[src/rtl/ram_bubble_sorter.sv]
// In-place ascending bubble sort of a single-port RAM with early exit.
// Moore FSM; every output is a register loaded alongside the next state.
module ram_bubble_sorter #(
    parameter int DEPTH  = 32,
    parameter int ADDR_W = 5,
    parameter int DATA_W = 8,
    parameter int CNT_W  = 10
) (
    input  logic              clk,
    input  logic              reset,
    input  logic              start,
    input  logic [DATA_W-1:0] rd_data,
    output logic [ADDR_W-1:0] addr,
    output logic [DATA_W-1:0] wr_data,
    output logic              wren,
    output logic              busy,
    output logic              done,
    output logic [CNT_W-1:0]  swaps
);

    typedef enum logic [2:0] {
        S_IDLE,
        S_RD_A,
        S_RD_B,
        S_CMP,
        S_WR_A,
        S_WR_B,
        S_NEXT,
        S_DONE
    } state_t;

    localparam logic [ADDR_W-1:0] LAST = ADDR_W'(DEPTH - 1);
    localparam logic [ADDR_W-1:0] ONE  = ADDR_W'(1);

    state_t              r_state;
    logic [ADDR_W-1:0]   r_i;
    logic [ADDR_W-1:0]   r_limit;
    logic                r_swapped;
    logic [DATA_W-1:0]   r_a;
    logic [ADDR_W-1:0]   r_addr;
    logic [DATA_W-1:0]   r_wr_data;
    logic                r_wren;
    logic                r_busy;
    logic                r_done;
    logic [CNT_W-1:0]    r_swaps;

    logic [ADDR_W-1:0]   w_i_inc;

    // i+1 never exceeds DEPTH-1, so it always fits in ADDR_W bits.
    assign w_i_inc = r_i + ONE;

    always_ff @(posedge clk) begin
        if (!reset) begin
            r_state   <= S_IDLE;
            r_i       <= '0;
            r_limit   <= LAST;
            r_swapped <= 1'b0;
            r_a       <= '0;
            r_addr    <= '0;
            r_wr_data <= '0;
            r_wren    <= 1'b0;
            r_busy    <= 1'b0;
            r_done    <= 1'b0;
            r_swaps   <= '0;
        end else begin
            case (r_state)
                S_IDLE: begin
                    r_addr <= '0;
                    r_wren <= 1'b0;
                    if (start) begin
                        r_i       <= '0;
                        r_limit   <= LAST;
                        r_swapped <= 1'b0;
                        r_swaps   <= '0;
                        r_busy    <= 1'b1;
                        r_state   <= S_RD_A;
                    end
                end

                S_RD_A: begin
                    r_addr  <= w_i_inc;
                    r_state <= S_RD_B;
                end

                S_RD_B: begin
                    r_a     <= rd_data;
                    r_state <= S_CMP;
                end

                S_CMP: begin
                    // Strict compare: equal neighbours are left untouched.
                    if (r_a > rd_data) begin
                        r_addr    <= r_i;
                        r_wr_data <= rd_data;
                        r_wren    <= 1'b1;
                        r_state   <= S_WR_A;
                    end else begin
                        r_state <= S_NEXT;
                    end
                end

                S_WR_A: begin
                    r_addr    <= w_i_inc;
                    r_wr_data <= r_a;
                    r_wren    <= 1'b1;
                    r_state   <= S_WR_B;
                end

                S_WR_B: begin
                    r_wren    <= 1'b0;
                    r_swapped <= 1'b1;
                    if (r_swaps != {CNT_W{1'b1}}) begin
                        r_swaps <= r_swaps + 1'b1;
                    end
                    r_state <= S_NEXT;
                end

                S_NEXT: begin
                    if (w_i_inc != r_limit) begin
                        r_i     <= w_i_inc;
                        r_addr  <= w_i_inc;
                        r_state <= S_RD_A;
                    end else if (!r_swapped || r_limit == ONE) begin
                        r_addr  <= '0;
                        r_busy  <= 1'b0;
                        r_done  <= 1'b1;
                        r_state <= S_DONE;
                    end else begin
                        // The largest remaining word has settled at limit.
                        r_limit   <= r_limit - ONE;
                        r_i       <= '0;
                        r_swapped <= 1'b0;
                        r_addr    <= '0;
                        r_state   <= S_RD_A;
                    end
                end

                S_DONE: begin
                    r_wren <= 1'b0;
                    if (!start) begin
                        r_done  <= 1'b0;
                        r_state <= S_IDLE;
                    end
                end

                default: begin
                    r_wren  <= 1'b0;
                    r_busy  <= 1'b0;
                    r_done  <= 1'b0;
                    r_state <= S_IDLE;
                end
            endcase
        end
    end

    assign addr    = r_addr;
    assign wr_data = r_wr_data;
    assign wren    = r_wren;
    assign busy    = r_busy;
    assign done    = r_done;
    assign swaps   = r_swaps;

endmodule

[config.mk]
export PLATFORM = ihp-sg13g2
export DESIGN_NAME = ram_bubble_sorter
export DESIGN_NICKNAME = d
export VERILOG_FILES = /design/src/rtl/ram_bubble_sorter.sv
export SDC_FILE = /design/constraint.sdc
export NUM_CORES = 1
export LEC_CHECK = 0
export ABC_AREA = 1
export BUFFER_PORTS_ARGS = -buffer_cell sg13g2_buf_2
export CAP_MARGIN = 10
export CELL_PAD_IN_SITES_DETAIL_PLACEMENT = 0
export CELL_PAD_IN_SITES_GLOBAL_PLACEMENT = 2
export CORE_ASPECT_RATIO = 1.1
export CORE_MARGIN = 35
export CORE_UTILIZATION = 35
export CTS_BUF_LIST = sg13g2_buf_8
export DETAILED_ROUTE_END_ITERATION = 7
export PLACE_DENSITY_LB_ADDON = 0.1
export SYNTH_ARGS = -nofsm -noshare
export SYNTH_HDL_FRONTEND = slang
export SYNTH_SLANG_ARGS = --single-unit
[constraint.sdc]
create_clock -name clk -period 2.01 [get_ports clk]
set_clock_uncertainty 0.2 [all_clocks]
set_input_delay 0.1005 -clock clk [delete_from_list [all_inputs] [get_ports clk]]
set_output_delay 0.1005 -clock clk [all_outputs]
set_load 0.05 [all_outputs]
# Word level (Yosys, flattened, before mapping)
# Index checks and enable logic that the tools add are counted.
dict set report classes {
  addsub 3
  order_cmp 1
  n_eq_ne 18
  muxes 36
  reduce_logical 22
}
# op count
set ops {}
lappend ops {{$mux 5} 8}
lappend ops {{$pmux 3 s8} 1}
lappend ops {{$mux 10} 2}
lappend ops {{$pmux 10 s2} 1}
lappend ops {{$pmux 5 s2} 2}
lappend ops {{$pmux 5 s4} 1}
lappend ops {{$pmux 8 s2} 1}
lappend ops {{$reduce_and 4->1} 4}
lappend ops {{$ne 2x2->1 const B} 7}
lappend ops {{$eq 3x3->1 const B} 4}
lappend ops {{$mux 3} 4}
lappend ops {{$add 10x1->10 const B} 1}
lappend ops {{$mux 1} 10}
lappend ops {{$ne 10x10->1 const B} 1}
lappend ops {{$gt 8x8->1} 1}
lappend ops {{$mux 8} 1}
lappend ops {{$reduce_and 2->1} 4}
lappend ops {{$reduce_bool 2->1} 4}
lappend ops {{$eq 3x2->1 const B} 2}
lappend ops {{$pmux 1 s3} 2}
lappend ops {{$reduce_and 3->1} 2}
lappend ops {{$reduce_bool 3->1} 2}
lappend ops {{$add 5x1->5 const B} 1}
lappend ops {{$eq 5x1->1 const B} 1}
lappend ops {{12 further kinds} 13}
dict set report totals {
  regBits 48
}

# Depth between registers and ports, before layout
# Gate-level depths: netlist (run 1).
dict set report depth {
  word_depth 5
  ltp_mapped 14
  ltp_nobuf 14
}

# Worst setup path after synthesis (run 1)
# OpenSTA, ideal clock, no wires.
dict set report synth_timing {
  kind {reg2reg}
  from {reg r_swaps[0] (netlist: swaps[0])}
  to {reg r_swaps[4] (netlist: swaps[4])}
  setup_time_ns 0.123
  t_arrival_ns 1.289
  slack_ns 0.398
  stages_incl_launch_ff 10
  path_buffers 0
  path_cell_list {dfrbpq_1 nand3_1 nor2_2 nand4_1 nor2_2 nand2_2 nand2_2 nand2_2 a21oi_1 nor2b_1}
}
dict set report synth_via {
  elab_chain_cells 3
  word_cells_on_any_way 6
}
# item line
set synth_lines {}
lappend synth_lines {{start: declaration} 45} ;# logic [CNT_W-1:0] r_swaps;
lappend synth_lines {{start signal: assignment} 113} ;# r_swaps <= r_swaps + 1'b1;
lappend synth_lines {{$add 10x1->10 / $ne 10x10->1 (equally long branches)} {113, 112}}
lappend synth_lines {{$mux 10 / $ne 2x2->1 (equally long branches)} -}
lappend synth_lines {{$pmux 10 s2 / $reduce_and 3->1 (equally long branches)} -}
# Several ways; a longest one is shown, not always the timed one. The select of a mux whose other input is x is not followed.
# A chain may end at the register's enable or synchronous reset.

# Final worst setup path (run 1)
dict set report layout_timing {
  from {in rd_data[6]}
  to {reg r_addr[3] (netlist: addr[3])}
}
dict set report layout_via {
  elab_chain_cells 3
}
# item line
set layout_lines {}
lappend layout_lines {{start: declaration} 12} ;# input logic [DATA_W-1:0] rd_data,
lappend layout_lines {{$gt 8x8->1} 92} ;# if (r_a > rd_data) begin
lappend layout_lines {{$ne 2x2->1 (no source line)} -}
lappend layout_lines {{$reduce_and 2->1 (no source line)} -}
lappend layout_lines {{end signal: assignment} 93} ;# r_addr <= r_i;
lappend layout_lines {{end signal: assignment} 103} ;# r_addr <= w_i_inc;
lappend layout_lines {{end signal: assignment} 121} ;# r_addr <= w_i_inc;
lappend layout_lines {{end: declaration} 40} ;# logic [ADDR_W-1:0] r_addr;
# Every way passes these cells.

==> flow_metrics.py, run 1 <==
metrics = {
    "route": {
        "vias": 2641,
        "metal2_length_mm": 6.25,
        "vias_per_cell": 5.24,
        "drc": 0,
        "metal3WireLength_mm": 4.34,
        "routed_wl_mm": 10.7,
        "top_layer_used": "Metal4",
        "drt-initial-drc-count": 95,
        "first_pass_iters": 4,
        "dr_wl_metal4_um": 114,
        "wl_per_cell_um": 21.2,
        "final_antenna_net_count": 0,
    },
    "die": {
        "taps": 0,
        "die_area_um2": 37000,
        "num_io_pins": 37,
        "num_rows": 33,
        "fp.dieW_um": 187,
        "start_util_pct": 36.0,
        "dieHeight_um": 198,
        "core_area_um2": 14500,
    },
    "layout": {
        "post-route-util_pct": 43.3,
        "drive_gt1_share_pct": 12.7,
        "fin_nets": 517,
        "syn_to_final_growth_pct": 20.1,
        "layoutNonFillerInstCount": 504,
        "diodes": 0,
    },
    "placement": {
        "dp_cells": 485,
        "hpwl_mm": 8.63,
        "routabilityCongestion": 0.484,
        "port_buffers": 36,
    },
    "sta": {
        "drv_slew": 0,
        "setup_viol": 0,
        "fin_crit_sh_pct": 88.0,
        "finalSetupTns_ps": 0,
        "fmax_ghz": 0.566,
        "finalCriticalPeriod_ps": 1770,
        "drv_fanout": 0,
        "worst_pin_slew_ps": 365,
        "slew_headroom_pct": 85.4,
        "finalHoldViolCount": 0,
        "rsz0062_at_grt": "false",
        "holdWs_ps": 98.2,
    },
    "clock_network": {
        "cts_htree_levels": 3,
        "cts_buffer_depth": 2,
        "cts-hold-fix-buffers": 10,
        "clkLatencyLatePin_ps": 170,
        "cts_resized": 0,
        "tritoncts": "built",
        "cts_num_sinks": 48,
        "cts_setup_buffers": 0,
        "path_clk_slew_ps": 30,
        "cts-root-buf": "buf_8",
        "cts_made_buffers": 9,
    },
    "grt": {
        "grt_pass1_wl_mm": 17.0,
        "grt_overflow": 0,
        "track_usage_pct": 4.02,
        "grt_max_degree": 9,
        "antenna_found_initial": 0,
        "grt_pass1_vias": 2703,
    },
    "setup_path": {
        "end_kind": "flip-flop",
        "startpoint_type": "input pin",
        "arrival_ps": 1620,
        "cp.required_ps": 1860,
        "crit_type": "input pin to flip-flop",
        "cp_max_fo": 6,
    },
    "yosys": {
        "avgSynthCellArea_um2": 13.2,
        "synth_cell_types": 25,
        "synth_area_um2": 5240,
        "ys_warn_count": 1,
        "synthFlopType": "dfrbpq_1",
        "synth-seq-cells": 48,
        "syn_inst": 396,
        "ys_seq_area_share_pct": 44.8,
    },
    "power_and_ir_drop": {
        "leakage_nw": 528,
        "ir_drop_uv": 5330,
        "power_mw": 2.36,
        "powerDensity_nw_per_um2": 375,
    },
    "outcome": {
        "status": "complete, no violations",
    },
    "worst_hold_path": {
        "min_path_type": "flip-flop to flip-flop",
    },
    "run": {
        "drv_cap": 0,
    },
}
placed cells by master (no fill, tap or decap):
cell type	instances
nand3b_1	2
nand4_1	3
and2_1	4
inv_1	38
a21oi_2	2
nor2b_1	6
nor2_1	31
a21o_1	1
nor3_1	6
nand2_1	93
buf_2	37
a21oi_1	49
nor2_2	5
dfrbpq_1	48
buf_8	9
and3_1	1
nand2b_1	15
xnor2_1	3
inv_2	1
tiehi	48
nand3_1	44
xor2_1	2
dlygate4sd3_1	10
nand2_2	10
o21ai_1	21
buf_1	15
cell families after synthesis:
group / after synthesis / synth area share, %
DFF: 48 / 44.8
buffers and inverters: 49 / 6.12
AOI/OAI and AO/OA: 73 / 12.9
other: 1 / 0.138
and+or+nand+nor: 220 / 34.6
xor gates and xnor gates: 5 / 1.38
Yosys cell counts (6+ instances only):
| master | instances | area (um2) |
|---|---|---|
| nand2_1 | 93 | 675 |
| a21oi_1 | 49 | 445 |
| dfrbpq_1 | 48 | 2350 |
| nand3_1 | 44 | 399 |
| inv_1 | 38 | 207 |
| nor2_1 | 31 | 225 |
| o21ai_1 | 21 | 191 |
| nand2b_1 | 15 | 136 |
| nand2_2 | 10 | 109 |
| buf_1 | 7 | 50.8 |
| nor2b_1 | 6 | 54.4 |
| nor3_1 | 6 | 54.4 |
state kept, by name, indices dropped and copies added (netlist names):
register	flops
wren	1
addr	5
wr_data	8
done	1
r_i	5
swaps	10
r_limit	5
r_a	8
busy	1
r_state	3
r_swapped	1
path summary, 6_finish.rpt:
kind / to / cells past startpoint / slack (ps) / start
worst max-delay path: addr[3] / 16 / 240 / rd_data[6]
worst min-delay path: wr_data[6] / 2 / 100 / wr_data[6]
worst max register to register: swaps[4] / 9 / 340 / swaps[0]
worst min register to register: wr_data[6] / 2 / 100 / wr_data[6]
worst max-delay path: stages:
cell           delay (ps)
dlygate4sd3_1         340
buf_2                  90
inv_1                  40
nand2_1                40
nand2_1                80
nand2b_1              100
nor2_1                 90
nand2_1                70
nand2_1                40
nand2_1                60
nand2_2                70
buf_1                 160
nand2_1               170
nand2_1                60
nand2_1                50
nor2_1                 60
through the flow:
step                area, um2  worst slack (ps)
detailed placement       5920               340
global route             6300              32.1
CTS                      6300               215
finish                   6300               242
floorplan                5580               398
global placement         5920               353
cell type report:
type	instances	area, um2
fill	977	8250
sequential	48	2350
multi-input combinational	298	2560
inverter	39	214
tie	48	348
timing repair buffer	62	608
clock buffer	9	212
routing by layer:
layer / up-vias / GRT usage (%)
Metal1: 1492 / -
Metal3: 15 / 6.10
Metal4: 0 / 0
Metal5: - / 0
Metal2: 1134 / 10.4
power breakdown:
part,internal [mW],switching (mW)
logic,0.128,0.248
clock network,0.329,0.241
registers,1.38,0.0372
Power figures use the tool's default switching activity.
==> run 2, diff against run 1 <==
Clock period 2.01 ns to 1.82 ns, I/O delays scaled along.
==> run 2 against run 1 <==
Effect of this change:
- final cell count up 1.2%
- critical path depth shrank 7
- sequential power is 9.9% higher
- critical endpoint is now swaps[4]
- first-iteration DRC count grew 35%
- largest power group unchanged
- global-route usage is essentially flat
==> flow_metrics.py, run 2 (same netlist as run 1, synthesis figures left out) <==
metrics = {
    "layout": {
        "fillers": 972,
        "final_cell_mix": "93 x nand2_1, 49 x a21oi_1, 48 x tiehi",
        "fin_nets": 523,
        "layoutNonFillerInstCount": 510,
        "diodes": 0,
        "fin_area_um2": 6340,
        "layout_commonest_cell": "nand2_1",
        "drive_gt1_share_pct": 12.5,
        "syn_to_final_growth_pct": 20.9,
        "post-route-util_pct": 43.6,
        "largest_reg_flops": 10,
    },
    "route": {
        "vias_per_cell": 5.21,
        "top_layer_used": "Metal4",
        "drc": 0,
        "vias": 2658,
        "metal3WireLength_mm": 4.42,
        "dr_wl_metal4_um": 169,
        "wl_per_cell_um": 21.0,
        "first_pass_iters": 4,
        "metal2_length_mm": 6.15,
        "routed_wl_mm": 10.7,
        "final_antenna_net_count": 0,
        "drt-initial-drc-count": 128,
    },
    "clock_network": {
        "cts_made_buffers": 9,
        "clkLatencyLatePin_ps": 170,
        "cts_htree_levels": 3,
        "path_clk_slew_ps": 30,
        "tritoncts": "built",
        "cts_buffer_depth": 2,
        "cts-root-buf": "buf_8",
        "cts_num_sinks": 48,
    },
    "setup_path": {
        "cp.required_ps": 1670,
        "startpoint_type": "flip-flop",
        "worstRegToRegCells": 9,
        "arrival_ps": 1550,
        "crit_type": "flip-flop to flip-flop",
        "cp_max_fo": 8,
        "end_kind": "flip-flop",
    },
    "sta": {
        "worst_pin_slew_ps": 320,
        "finalHoldViolCount": 0,
        "fin_crit_sh_pct": 93.0,
        "drv_fanout": 0,
        "fmax_ghz": 0.591,
        "finalCriticalPeriod_ps": 1690,
        "slew_headroom_pct": 87.2,
        "drv_slew": 0,
        "setup_slack_ps": 128,
        "setup_viol": 0,
    },
    "power_and_ir_drop": {
        "leakage_nw": 526,
        "combPwrFrac_pct": 16.0,
        "power_mw": 2.61,
        "p_switching_uw": 580,
        "powerDensity_nw_per_um2": 412,
        "p_int_mw": 2.03,
        "seq_power_share_pct": 60.0,
        "ir_drop_uv": 8820,
        "switching_share_pct": 22.2,
        "p_clk_share_pct": 24.1,
    },
    "grt": {
        "track_usage_pct": 4.04,
        "grt_overflow": 0,
        "grt_max_degree": 9,
        "grt_pass1_wl_mm": 17.0,
        "antenna_found_initial": 0,
        "grt_pass1_vias": 2811,
    },
    "run": {
        "drv_cap": 0,
    },
    "placement": {
        "placed_cell_area_um2": 5920,
        "place_worst_setup_slack_ps": 99.0,
        "port_buffers": 36,
        "routabilityCongestion": 0.488,
        "dp_cells": 485,
        "hpwl_mm": 8.55,
    },
    "die": {
        "num_io_pins": 37,
        "num_rows": 33,
        "taps": 0,
        "start_util_pct": 36.0,
        "dieHeight_um": 198,
        "fp.dieW_um": 187,
        "core_area_um2": 14500,
        "die_area_um2": 37000,
    },
    "outcome": {
        "status": "complete, no violations",
    },
    "worst_hold_path": {
        "min_path_type": "flip-flop to flip-flop",
        "holdPathStages": 2,
    },
}
-- run 2: metrics by stage --
step                hold WS (ps)  setup TNS (ps)
floorplan                  -9.52               0
global placement            84.3               0
detailed placement          86.7               0
CTS                          104               0
global route                 121           -28.0
finish                      97.2               0
-- run 2: timing repair --
item                                    4_1_cts  5_1_grt
setup buffers                                 0        6
hold buffers                                 10        0
endpoints found under the hold margin        15        0
gates resized for setup                       0        1
endpoints found under the setup margin        0        7
-- run 2: critical path, cell delays in order (launching register included) --
cell and delay [ps]:
dfrbpq_1 240, nand3_1 210, nor2_2 130, nand4_1 190, nor2_2 140, nand2_2 70
nand2_2 90, nand2_2 100, a21oi_1 90, nor2b_1 110
-- run 2: per-layer routing --
metal	global-route usage, %	vias to the layer above
Metal1	-	1507
Metal2	10.3	1131
Metal3	6.22	20
Metal4	0	0
Metal5	0	-
-- run 2: final cells by class --
type | instances | area [um2] | area share, %
flip-flops and latches | 48 | 2350 | 37.1
inverters | 39 | 214 | 3.38
repair buffers | 68 | 650 | 10.2
tie cells | 48 | 348 | 5.49
clock buffers | 9 | 212 | 3.35
multi-input cells | 298 | 2560 | 40.4
-- run 2: final timing paths --
| path | endpoint | slack [ps] | from |
|---|---|---|---|
| min | wren | 100 | wren |
| max reg2reg | swaps[4] | 130 | swaps[0] |
| max | swaps[4] | 130 | swaps[0] |
| min reg2reg | wren | 100 | wren |
-- run 2: power by group through the flow --
stage,Clock (mW),Sequential [mW],Combinational (mW)
6_report,0.629,1.56,0.416
2_1_floorplan,0,1.63,0.242
3_5_place_dp,0,1.58,0.409
5_1_grt,0.689,1.57,0.476
4_1_cts,0.653,1.57,0.423
3_3_place_gp,0,1.58,0.408
